## src/rtl/ins_decode_seq.sv

```systemverilog
// ins_decode_seq
//   Instruction register, fetch/execute phase, sticky halt and carry/zero
//   flags for the simple CPU, plus the one-hot instruction decode that feeds
//   the control-signal generator.
//
// Parameters
//   FLAG_RST    reset value of the carry and zero flags
//   HALT_STICKY 1: halt stays high from the HALT execute cycle until reset
//               0: halt is high only during the HALT execute cycle
//
// Ports
//   i_clk       system clock, rising edge
//   i_rst       asynchronous active-high reset
//   i_bus_in    data bus (RAM output), loaded into the IR
//   i_ir_ld     load IR from i_bus_in at the next edge
//   i_sm_en     toggle the fetch/execute phase at the next edge
//   i_cf_en     capture i_alu_cout into the carry flag
//   i_zf_en     capture i_alu_zero into the zero flag
//   i_alu_cout  ALU/shifter carry out
//   i_alu_zero  ALU result-is-zero
//   o_ir        instruction register
//   o_sm        phase: 0 = fetch, 1 = execute
//   o_c, o_z    carry and zero flags
//   o_mova .. o_halt  instruction strobes (one-hot in execute, zero in fetch)
//
// Phase FSM
//   state    | meaning
//   PH_FETCH | fetch cycle, every strobe low
//   PH_EXEC  | execute cycle, exactly one strobe high (decoded from IR)

module ins_decode_seq #(
  parameter logic FLAG_RST    = 1'b0,
  parameter int   HALT_STICKY = 1
) (
  input  logic       i_clk,
  input  logic       i_rst,
  input  logic [7:0] i_bus_in,
  input  logic       i_ir_ld,
  input  logic       i_sm_en,
  input  logic       i_cf_en,
  input  logic       i_zf_en,
  input  logic       i_alu_cout,
  input  logic       i_alu_zero,
  output logic [7:0] o_ir,
  output logic       o_sm,
  output logic       o_c,
  output logic       o_z,
  output logic       o_mova,
  output logic       o_movb,
  output logic       o_movc,
  output logic       o_add,
  output logic       o_sub,
  output logic       o_and1,
  output logic       o_not1,
  output logic       o_rsr,
  output logic       o_rsl,
  output logic       o_jmp,
  output logic       o_jz,
  output logic       o_jc,
  output logic       o_in1,
  output logic       o_out1,
  output logic       o_nop,
  output logic       o_halt
);

  typedef enum logic {
    PH_FETCH = 1'b0,
    PH_EXEC  = 1'b1
  } phase_t;

  // Strobe vector bit positions
  localparam int B_MOVA = 15;
  localparam int B_MOVB = 14;
  localparam int B_MOVC = 13;
  localparam int B_ADD  = 12;
  localparam int B_SUB  = 11;
  localparam int B_AND1 = 10;
  localparam int B_NOT1 = 9;
  localparam int B_RSR  = 8;
  localparam int B_RSL  = 7;
  localparam int B_JMP  = 6;
  localparam int B_JZ   = 5;
  localparam int B_JC   = 4;
  localparam int B_IN1  = 3;
  localparam int B_OUT1 = 2;
  localparam int B_NOP  = 1;
  localparam int B_HALT = 0;

  phase_t      r_phase;
  phase_t      w_phase_nxt;
  logic [7:0]  r_ir;
  logic        r_c;
  logic        r_z;
  logic        r_halt_lat;
  logic [15:0] w_dec;
  logic [15:0] w_stb;
  logic        w_halt_set;

  // Phase state register
  always_ff @(posedge i_clk or posedge i_rst) begin
    if (i_rst) begin
      r_phase <= PH_FETCH;
    end else begin
      r_phase <= w_phase_nxt;
    end
  end

  always_comb begin
    w_phase_nxt = r_phase;
    if (i_sm_en) begin
      w_phase_nxt = (r_phase == PH_FETCH) ? PH_EXEC : PH_FETCH;
    end
  end

  // IR, flags and halt latch; each update has its own enable
  always_ff @(posedge i_clk or posedge i_rst) begin
    if (i_rst) begin
      r_ir       <= 8'h00;
      r_c        <= FLAG_RST;
      r_z        <= FLAG_RST;
      r_halt_lat <= 1'b0;
    end else begin
      if (i_ir_ld)    r_ir       <= i_bus_in;
      if (i_cf_en)    r_c        <= i_alu_cout;
      if (i_zf_en)    r_z        <= i_alu_zero;
      if (w_halt_set) r_halt_lat <= 1'b1;
    end
  end

  // Raw decode of the IR, only meaningful in execute
  always_comb begin
    w_dec = '0;
    if (r_phase == PH_EXEC) begin
      case (r_ir[7:4])
        4'b1111: begin
          // ir[3:2]==11 wins over ir[1:0]==11, so 8'hFF is movb
          if (r_ir[3:2] == 2'b11)      w_dec[B_MOVB] = 1'b1;
          else if (r_ir[1:0] == 2'b11) w_dec[B_MOVC] = 1'b1;
          else                         w_dec[B_MOVA] = 1'b1;
        end
        4'b1001: w_dec[B_ADD]  = 1'b1;
        4'b0110: w_dec[B_SUB]  = 1'b1;
        4'b1011: w_dec[B_AND1] = 1'b1;
        4'b0101: w_dec[B_NOT1] = 1'b1;
        4'b1010: begin
          case (r_ir[1:0])
            2'b00:   w_dec[B_RSR] = 1'b1;
            2'b11:   w_dec[B_RSL] = 1'b1;
            default: w_dec[B_NOP] = 1'b1;
          endcase
        end
        4'b0011: begin
          case (r_ir[3:0])
            4'b0000: w_dec[B_JMP] = 1'b1;
            4'b0001: w_dec[B_JZ]  = 1'b1;
            4'b0010: w_dec[B_JC]  = 1'b1;
            default: w_dec[B_NOP] = 1'b1;
          endcase
        end
        4'b0010: w_dec[B_IN1]  = 1'b1;
        4'b0100: w_dec[B_OUT1] = 1'b1;
        4'b1000: w_dec[B_HALT] = 1'b1;
        default: w_dec[B_NOP]  = 1'b1;
      endcase
    end
  end

  assign w_halt_set = (HALT_STICKY != 0) && w_dec[B_HALT];

  // A latched halt masks every other strobe regardless of phase and IR
  assign w_stb = r_halt_lat ? 16'(1 << B_HALT) : w_dec;

  assign o_ir   = r_ir;
  assign o_sm   = (r_phase == PH_EXEC);
  assign o_c    = r_c;
  assign o_z    = r_z;
  assign o_mova = w_stb[B_MOVA];
  assign o_movb = w_stb[B_MOVB];
  assign o_movc = w_stb[B_MOVC];
  assign o_add  = w_stb[B_ADD];
  assign o_sub  = w_stb[B_SUB];
  assign o_and1 = w_stb[B_AND1];
  assign o_not1 = w_stb[B_NOT1];
  assign o_rsr  = w_stb[B_RSR];
  assign o_rsl  = w_stb[B_RSL];
  assign o_jmp  = w_stb[B_JMP];
  assign o_jz   = w_stb[B_JZ];
  assign o_jc   = w_stb[B_JC];
  assign o_in1  = w_stb[B_IN1];
  assign o_out1 = w_stb[B_OUT1];
  assign o_nop  = w_stb[B_NOP];
  assign o_halt = w_stb[B_HALT];

endmodule

```

## config.mk

```make
export PLATFORM = ihp-sg13g2
export DESIGN_NAME = ins_decode_seq
export DESIGN_NICKNAME = d
export VERILOG_FILES = /design/src/rtl/ins_decode_seq.sv
export SDC_FILE = /design/constraint.sdc
export NUM_CORES = 1
export LEC_CHECK = 0
export BUFFER_PORTS_ARGS = -buffer_cell sg13g2_buf_2
export CELL_PAD_IN_SITES_DETAIL_PLACEMENT = 0
export CELL_PAD_IN_SITES_GLOBAL_PLACEMENT = 2
export CORE_UTILIZATION = 29
export DETAILED_ROUTE_END_ITERATION = 10
export GPL_TIMING_DRIVEN = 0
export PLACE_DENSITY_LB_ADDON = 0.1
export SYNTH_ARGS = -nofsm -noshare
export SYNTH_HDL_FRONTEND = slang
export SYNTH_SLANG_ARGS = --single-unit
```

## constraint.sdc

```tcl
create_clock -name i_clk -period 1.6 [get_ports i_clk]
set_clock_uncertainty 0.05 [all_clocks]
set_input_delay 0.24 -clock i_clk [delete_from_list [all_inputs] [get_ports i_clk]]
set_output_delay 0.24 -clock i_clk [all_outputs]
set_load 0.02 [all_outputs]
```

## Word-level counts from Yosys, hierarchy flattened

Index checks and enable logic that the tools add are counted.

- Muxes and demuxes: 25
- Equality and inequality tests: 14
- Reduce and logical (&&, ||, !) cells: 5

Operators with widths:

| kind | number |
|---|---|
| $mux W16 | 2 |
| $eq A4 B4 Y1 const B | 5 |
| $mux W1 | 19 |
| $eq A4 B2 Y1 const B | 3 |
| $eq A4 B3 Y1 const B | 3 |
| $reduce_or A8 Y1 | 1 |
| $mux W3 | 2 |
| $eq A2 B2 Y1 const B | 2 |
| $eq A4 B1 Y1 const B | 1 |
| $logic_not A4 Y1 | 1 |
| $pmux W1 S3 | 1 |
| $reduce_or A3 Y1 | 1 |
| $logic_not A2 Y1 | 1 |
| $mux W2 | 1 |
| $reduce_or A2 Y1 | 1 |

- Word-level logic and storage cells: 49
- Register bits after elaboration: 12
- Output and inout bits: 27
- Input port bits: 16

## Logic depth before layout (Yosys ltp)

Gate-level depths: netlist of run 1.

- Word-level depth: 6
- Mapped depth: 5
- Depth with buffers taken out: 4

## Worst setup path before layout of run 1

Ideal clock, no wire load.

- Path kind: flip-flop to output port
- Start point: reg r_phase (netlist: o_sm)
- End point: out o_rsr
- Path slack: 0.425 ns
- Cell stages (with the launch flop): 4
- Data required time: 1.310 ns
- Arrival: 0.885 ns
- Path buffers: 0
- Cells stage by stage: dfrbpq_1 -> nor2b_2 -> nand3b_1 -> nor4_1

- Cells in the longest elaborated chain, start to end: 2

Ends and longest elaborated chain:

| element | RTL line | source |
|---|---|---|
| from (decl) | 89 | `phase_t r_phase;` |
| from (signal assigned) | 104 | `r_phase <= w_phase_nxt;` |
| $mux W16 | 133 | `if (r_phase == PH_EXEC) begin` |
| $mux W16 | 171 | `assign w_stb = r_halt_lat ? 16'(1 << B_HALT) : w_dec;` |
| to (decl) | 55 | `output logic o_rsr,` |

Every way passes these cells.

## Final worst setup path of run 1

- Start point: reg r_ir[7] (netlist: o_ir[7])
- End point: out o_nop

- Cells in the longest elaborated chain, start to end: 5
- Elaborated cells between the ends (all ways): 14
- Classes of those cells: 10 x eq/ne; 3 x mux; 1 x reduce/logical

Ends and longest elaborated chain:

| element | RTL line | source |
|---|---|---|
| from (decl) | 91 | `logic [7:0] r_ir;` |
| from (signal assigned) | 123 | `if (i_ir_ld) r_ir <= i_bus_in;` |
| $eq A4 B2 Y1 (tied with other cells) | 134 | `case (r_ir[7:4])` |
| $reduce_or A8 Y1 (no line) | - |  |
| $pmux W1 S3 (*) | 134 |  |
| $mux W16 (*) | 133 |  |
| $mux W16 (*) | 171 |  |
| to (decl) | 62 | `output logic o_nop,` |

Mark *: on every way between the ends. The rest lies on a longest branch, timed or not.

==> results.cfg, run 1 <==
[worst_setup_path]
endpoint_kind = output port
r2r_slack_ns = 0.53
cpMostUsedCell = nor4_1
critPathKind = reg2out
critPathMaxFanout = 8
critical_path.top_delay_family = simple AND/OR/NAND/NOR gates
critPathArrivalTime_ns = 1.19
worst-path-buf-inv = 2
cp_data_required_time_ns = 1.31
max_stage_delay_ns = 0.21
path_cells = buf_1 -> nand2b_1 -> nor4_1 -> nor4_1 -> nor2_1 -> buf_2
critPathSlowestCell = dfrbpq_1
worstSetupStartpointType = register

[floorplan]
dieWidth_um = 100
fp.dieArea_um2 = 10100
fp.dieH_um = 100
row_count = 16
boundaryPins = 43
coreArea_um2 = 3920
n_tap_cell = 0
start_util_pct = 31.7

[clocking]
clock-root-buffer = buf_2
insertion_delay_ns = 0.16
cts_inserted_buffers = 3
cts_sinks = 12
clkTransAtPathRegs_ns = 0.06
postCtsSetupRepairBufs = 0
ctsHoldBuffers = 0
cts_max_level = 1
max-clock-path-buffers = 2
cts_tree = built

[timing]
timing.hold.ws_ns = 0.157
final-setup-viol-count = 0
worst_pin_slew_ns = 0.231
rsz0062_at_grt = false
tns_ns = 0
drv_fanout = 0
min_period_over_period_pct = 92.2
slew_headroom_pct = 90.8
max_freq_ghz = 0.678
slew_viol_final = 0
layout_min_cycle_time_ns = 1.48
finalHoldViolCount = 0

[synth]
syn_area_um2 = 1240
synth_ff_type = dfrbpq_1
synth_comb_area_leader = simple AND/OR/NAND/NOR gates
ys_seq_area_share_pct = 47.3
synth-compound-area-share_pct = 3.65
synth-xor-area-share_pct = 2.34
syn_nets = 90
yosys.area_share.simple_pct = 29.9
muxShareOfSynthArea_pct = 10.2
synth-seq-cells = 12
synthCells = 74
post_synth.cell_area_avg_um2 = 16.8
yosys-top-cells-area = dfrbpq_1 47%, mux2_1 10%, nor4_1 7.0%
ys_warn_count = 1
synth.distinct_cells = 21
synth_top_area_share_pct = 47.3
synth_area_leader_cell = dfrbpq_1

[placement]
dp_cells = 123
placed_area_um2 = 1670
place.detailed.hpwl_mm = 2.57
gp_congestion = 0.513
port_buffers = 42

[detailed_routing]
drt_wl_total_mm = 3.07
first_iter_violations = 32
drc = 0
post_drt_wl_per_cell_um = 24.4
detail_route.first_pass.iterations = 4
vias_per_cell = 5.33
vias = 671
ant_nets = 0

[power]
combPwrFrac_pct = 25.7
peakVddDrop_mv = 7.72
intPower_uw = 593
p_total_uw = 786
switching_share_pct = 24.6
p_leak_nw = 144
clockPowerShare_pct = 11.9
powerDensity_nw_per_um2 = 462
p_switching_uw = 193
p_seq_share_pct = 62.4

[cells_and_area]
final_net_count = 144
drive_gt1_share_pct = 38.9
area_growth_syn_to_layout_pct = 37.1
fillers = 265
final_common_cell = buf_2
final_cell_mix = 46 x buf_2, 12 x dfrbpq_1, 8 x nand2_1, 8 x nor4_1, 8 x nor3_1
regArea_um2 = 588
antenna_cells = 0
fin_area_um2 = 1700
stdcell_count = 126
multi_input_area_um2 = 573

[global_routing]
antenna_found_initial = 0
grt_overflow = 0
grt_max_degree = 9
track_usage_pct = 4.38
grt_pass1_vias = 762
grt_pass1_wl_mm = 4.67

[status]
status = completed

[hold_path]
hold_path_class = in2reg

[flow_run]
maxCapViolations = 0
## power by group through the flow
stage                     Combinational (mW)  Clock (mW)  Sequential [mW]
final                                  0.202      0.0935            0.491
after global placement                 0.192           0            0.501
after global routing                   0.222       0.108            0.496
after detailed placement               0.206           0            0.498
after floorplan                        0.103           0            0.515
after CTS                              0.206      0.0953            0.492
## cell usage after synthesis (2+ instances only)
cell type,n
nor3_1,8
or2_1,2
o21ai_1,3
nor4_1,8
a21oi_1,2
mux2_1,7
nand3b_1,2
inv_1,5
nand2_1,8
buf_8,2
dfrbpq_1,12
nor2_1,4
nand2b_1,3
## flip-flops by register name (all words and copies together), names as in the netlist
signal	flops
o_c	1
o_ir	8
o_sm	1
o_z	1
r_halt_lat	1
## worst register-to-register path, delay by kind of cell, from the launching register on
family	cells	stage delay (ns)
DFF	1	0.21
buffers and inverters	1	0.17
and+or+nand+nor	3	0.52
## final timing paths
kind                              start          to  cells past startpoint
worst max-delay path            o_ir[7]       o_nop                      6
worst min-delay path            i_sm_en        o_sm                      2
worst max register to register  o_ir[7]  r_halt_lat                      4
worst min register to register      o_c         o_c                      1
max in group asynchronous         i_rst     o_ir[5]                      3
min in group asynchronous         i_rst     o_ir[1]                      3
## metal layers
metal | vias up | global-route usage [%] | wire, µm
Metal2 | 293 | 10.4 | 1600
Metal1 | 374 | - | -
Metal4 | 0 | 0 | 13
Metal5 | - | 0 | 0
Metal3 | 4 | 7.42 | 1470
## logic make-up (layout without fill, tap and decap cells)
| logic type | Yosys count | count (layout) |
|---|---|---|
| AND/OR/NAND/NOR | 40 | 40 |
| AO/OA/AOI/OAI | 5 | 5 |
| multiplexers | 7 | 7 |
| XOR/XNOR | 2 | 2 |
| flip-flops | 12 | 12 |
| buffers and inverters | 8 | 60 |
## layout make-up
cell class,instances,share of cell area (%)
clock buffer,3,1.60
buffer,3,3.19
timing repair buffer,49,25.5
multi-input combinational,54,33.7
inverter,5,1.60
sequential,12,34.5
## stage by stage
| step | util (%) | setup WS [ns] |
|---|---|---|
| after floorplan | - | 0.425 |
| after global placement | 41.4 | 0.383 |
| after detailed placement | 42.7 | 0.307 |
| after CTS | 43.4 | 0.104 |
| after global routing | 43.5 | 0.0166 |
| final | 43.5 | 0.125 |
## repair_timing
action / in CTS / in global routing
resized for setup: 0 / 1
endpoints found under the setup margin: 0 / 1
hold endpoints to repair: 0 / 0
Note: power is estimated with default switching activity, not from simulation.
==> run 2: changes to the inputs <==
Settings changed: CORE_UTILIZATION 29 to 27.
Clock period 1.6 ns to 1.5 ns, I/O delays scaled along.
==> results.cfg, run 2 (synthesis gave the netlist of run 1 again) <==
[status]
status = completed

[power]
powerDensity_nw_per_um2 = 486
peakVddDrop_mv = 4.68
p_seq_share_pct = 61.6
p_switching_uw = 212
p_total_uw = 850
p_leak_nw = 164
combPwrFrac_pct = 26.4
switching_share_pct = 24.9
intPower_uw = 638
clockPowerShare_pct = 12.0

[cells_and_area]
multi_input_area_um2 = 579
final_common_cell = buf_2
fillers = 309
final_net_count = 148
antenna_cells = 0
regArea_um2 = 588
final_cell_mix = 48 x buf_2, 12 x dfrbpq_1
fin_area_um2 = 1750
drive_gt1_share_pct = 40.8
largest_reg_flops = 8
area_growth_syn_to_layout_pct = 40.7

[detailed_routing]
vias = 696
drc = 0
vias_per_cell = 5.35
post_drt_wl_per_cell_um = 24.6
first_iter_violations = 25
drt_wl_total_mm = 3.20
metal2_length_mm = 1.63
route.metal4.wl_um = 26
ant_nets = 0
metal3_length_mm = 1.54
detail_route.first_pass.iterations = 4
dr.max_layer_used = Metal4

[clocking]
max-clock-path-buffers = 2
ctsHoldBuffers = 0
cts_max_level = 1
insertion_delay_ns = 0.17
cts_sinks = 12
cts_inserted_buffers = 3
clkTransAtPathRegs_ns = 0.06
cts_tree = built
clock-root-buffer = buf_2

[placement]
placed_area_um2 = 1670
place.detailed.hpwl_mm = 2.67
gp_congestion = 0.517
post-place-ws_ns = 0.214
port_buffers = 42

[hold_path]
hp-start = i_sm_en
hold_path_class = in2reg
holdPathStages = 2

[timing]
finalHoldViolCount = 0
layout_min_cycle_time_ns = 1.35
drv_fanout = 0
max_freq_ghz = 0.740
final-setup-viol-count = 0
slew_headroom_pct = 90.6
min_period_over_period_pct = 90.1
worst_slack_ns = 0.149
slew_viol_final = 0
worst_pin_slew_ns = 0.235

[worst_setup_path]
crit_cells = 6
worst-path-buf-inv = 3
critPathSlowestCell = dfrbpq_1
critPathArrivalTime_ns = 1.08
reg2reg_from = o_ir[7]
cpMostUsedCell = buf_2
ff2ff_path_depth = 5
max_stage_delay_ns = 0.22
cp_data_required_time_ns = 1.22
worstSetupStartpointType = register
path_cells = buf_8 -> buf_2 -> and3_1 -> nand4_1 -> nor2_1 -> buf_2
critical_path.top_delay_family = simple AND/OR/NAND/NOR gates
critPathMaxFanout = 8
critPathKind = reg2out
r2r_slack_ns = 0.53
startpoint = o_ir[5]
endpoint_kind = output port

[flow_run]
maxCapViolations = 0

[floorplan]
n_tap_cell = 0
fp.dieH_um = 103
coreArea_um2 = 4320
dieWidth_um = 103
row_count = 17
start_util_pct = 28.8
fp.dieArea_um2 = 10600
boundaryPins = 43

[global_routing]
track_usage_pct = 4.37
grt_pass1_vias = 786
grt_overflow = 0
antenna_found_initial = 0
grt_pass1_wl_mm = 5.08
grt_max_degree = 9
run 2: power by group through the flow:
stage | clock network, mW | logic, mW | registers, mW
finish | 0.102 | 0.225 | 0.523
CTS | 0.104 | 0.220 | 0.524
detailed placement | 0 | 0.220 | 0.531
global placement | 0 | 0.206 | 0.535
floorplan | 0 | 0.110 | 0.549
global route | 0.116 | 0.245 | 0.532
run 2: layout make-up:
| type | count | share of cell area, % |
|---|---|---|
| Buffer | 3 | 3.11 |
| Multi-Input combinational cell | 54 | 33.1 |
| Sequential cell | 12 | 33.6 |
| Inverter | 5 | 1.56 |
| Timing Repair Buffer | 53 | 27.1 |
| Clock buffer | 3 | 1.56 |
run 2: layer usage:
metal | GRT usage [%] | vias to the layer above
Metal1 | - | 381
Metal2 | 10.2 | 309
Metal3 | 7.57 | 6
Metal4 | 0 | 0
Metal5 | 0 | -
run 2: what timing repair did:
action	CTS	global route
setup endpoints to repair	0	6
resized for setup	0	4
setup buffers	0	4
run 2: worst paths after layout:
check / to
worst max-delay path: o_movc
worst min-delay path: o_sm
worst max register to register: r_halt_lat
worst min register to register: o_c
max in group asynchronous: o_sm
min in group asynchronous: o_ir[6]
run 2: metrics by stage:
stage	util, %	hold WS (ns)	setup TNS (ns)	cells
after floorplan	-	0.248	0	74
after global placement	37.6	0.258	0	116
after detailed placement	38.8	0.261	0	123
after CTS	39.4	0.137	0	126
after global routing	40.5	0.133	-0.00759	130
final	40.5	0.140	0	130
==> run 3: changes to the inputs <==
Clock period 1.5 ns to 1.3 ns, I/O delays scaled along.
==> results.cfg, run 3 (synthesis gave the netlist of run 1 again) <==
[worst_setup_path]
critPathMaxFanout = 5
path_cells = nor2b_2 -> and3_1 -> nand2_1 -> nor3_1 -> buf_2
critPathKind = reg2out
critPathArrivalTime_ns = 1.00
cp_data_required_time_ns = 1.05
endpoint_kind = output port
critPathSlowestCell = dfrbpq_2
max_stage_delay_ns = 0.22
worstSetupStartpointType = register

[floorplan]
start_util_pct = 28.8
fp.dieArea_um2 = 10600
row_count = 17
coreArea_um2 = 4320
n_tap_cell = 0
dieWidth_um = 103
fp.dieH_um = 103
boundaryPins = 43

[cells_and_area]
fillers = 302
antenna_cells = 0
final_cell_mix = 46 x buf_2, 8 x buf_1, 8 x nand2_1, 8 x nor3_1, 8 x dfrbpq_1
final_net_count = 150
final_common_cell = buf_2
largest_reg_flops = 8
drive_gt1_share_pct = 47.7
fin_area_um2 = 1860
area_growth_syn_to_layout_pct = 49.5

[detailed_routing]
detail_route.first_pass.iterations = 4
post_drt_wl_per_cell_um = 24.7
vias = 698
drt_wl_total_mm = 3.26
first_iter_violations = 43
vias_per_cell = 5.29
ant_nets = 0
drc = 0

[timing]
rsz0062_at_grt = true
drv_fanout = 0
timing.hold.ws_ns = 0.112
layout_min_cycle_time_ns = 1.24
slew_viol_final = 0
final-setup-viol-count = 0
finalHoldViolCount = 0
max_freq_ghz = 0.806
worst_pin_slew_ns = 0.230
min_period_over_period_pct = 95.4
slew_headroom_pct = 90.8

[global_routing]
grt_pass1_vias = 788
track_usage_pct = 4.40
grt_overflow = 0
grt_pass1_wl_mm = 5.16
grt_max_degree = 9
antenna_found_initial = 0

[power]
peakVddDrop_mv = 3.31
combPwrFrac_pct = 28.6
intPower_uw = 761
p_seq_share_pct = 59.8
clockPowerShare_pct = 11.6
powerDensity_nw_per_um2 = 546
p_leak_nw = 159
switching_share_pct = 25.0
p_switching_uw = 254

[clocking]
clkTransAtPathRegs_ns = 0.06
cts_sinks = 12
clock-root-buffer = buf_2
cts_tree = built
cts_max_level = 1
insertion_delay_ns = 0.16
max-clock-path-buffers = 2
cts_inserted_buffers = 3

[placement]
placed_area_um2 = 1670
place.detailed.hpwl_mm = 2.67
gp_congestion = 0.517
port_buffers = 42

[flow_run]
maxCapViolations = 0

[status]
status = completed

[hold_path]
hold_path_class = in2reg
## run 3: cell types whose count changed in the layout (fill, tap and decap cells not counted)
cell	delta
dfrbpq_1	-4
dfrbpq_2	+4
nor4_1	-4
nor4_2	+4
buf_2	-2
buf_4	+2
buf_8	+2
## run 3: layout make-up
| cell class | count | area, µm² | area share, % |
|---|---|---|---|
| sequential | 12 | 595 | 32.0 |
| timing repair buffer | 55 | 532 | 28.6 |
| clock buffer | 3 | 27.2 | 1.46 |
| multi-input combinational | 54 | 622 | 33.5 |
| inverter | 5 | 27.2 | 1.46 |
| buffer | 3 | 54.4 | 2.93 |
## run 3: routing by layer
| metal | wire [µm] | global-route usage [%] |
|---|---|---|
| Metal2 | 1690 | 10.3 |
| Metal5 | 0 | 0 |
| Metal4 | 28 | 0 |
| Metal3 | 1530 | 7.61 |
## run 3: final timing paths
| path | depth (start not counted) | endpoint | from | slack, ns |
|---|---|---|---|---|
| max | 5 | o_jz | o_sm | 0.06 |
| min | 2 | o_sm | i_sm_en | 0.11 |
| min in group asynchronous | 3 | o_ir[6] | i_rst | 0.33 |
| max in group asynchronous | 3 | r_halt_lat | i_rst | 0.73 |
| max reg2reg | 4 | r_halt_lat | o_ir[6] | 0.47 |
| min reg2reg | 1 | o_c | o_c | 0.28 |
## run 3: per-stage QoR
step / setup WS (ns) / power, mW / setup TNS, ns / utilization (%) / cells
after floorplan: 0.170 / 0.761 / 0 / - / 74
after CTS: 0.00209 / 0.993 / 0 / 40.6 / 129
after global routing: -0.0350 / 1.06 / -0.164 / 43.0 / 132
after detailed placement: 0.0443 / 0.866 / 0 / 38.8 / 123
final: 0.0597 / 1.01 / 0 / 43.0 / 132
after global placement: 0.111 / 0.855 / 0 / 37.6 / 116
## run 3: critical path: cells and delay by family (launching register included)
kind	cells	cell delay (ns)
AND/OR/NAND/NOR	4	0.48
flip-flops	1	0.22
buffers and inverters	1	0.13
## run 3: repair_timing
item,CTS,global route
setup buffers,3,3
hold endpoints to repair,0,0
hold buffers,0,0
setup endpoints to repair,11,13
gates cloned,0,0
pin swaps,2,2
resized for setup,8,11
## run 3: power by group through the flow
stage / combinational, mW / sequential, mW / clock (mW)
floorplan: 0.127 / 0.634 / 0
global route: 0.316 / 0.615 / 0.133
detailed placement: 0.253 / 0.613 / 0
finish: 0.290 / 0.607 / 0.117
global placement: 0.238 / 0.617 / 0
CTS: 0.263 / 0.610 / 0.120
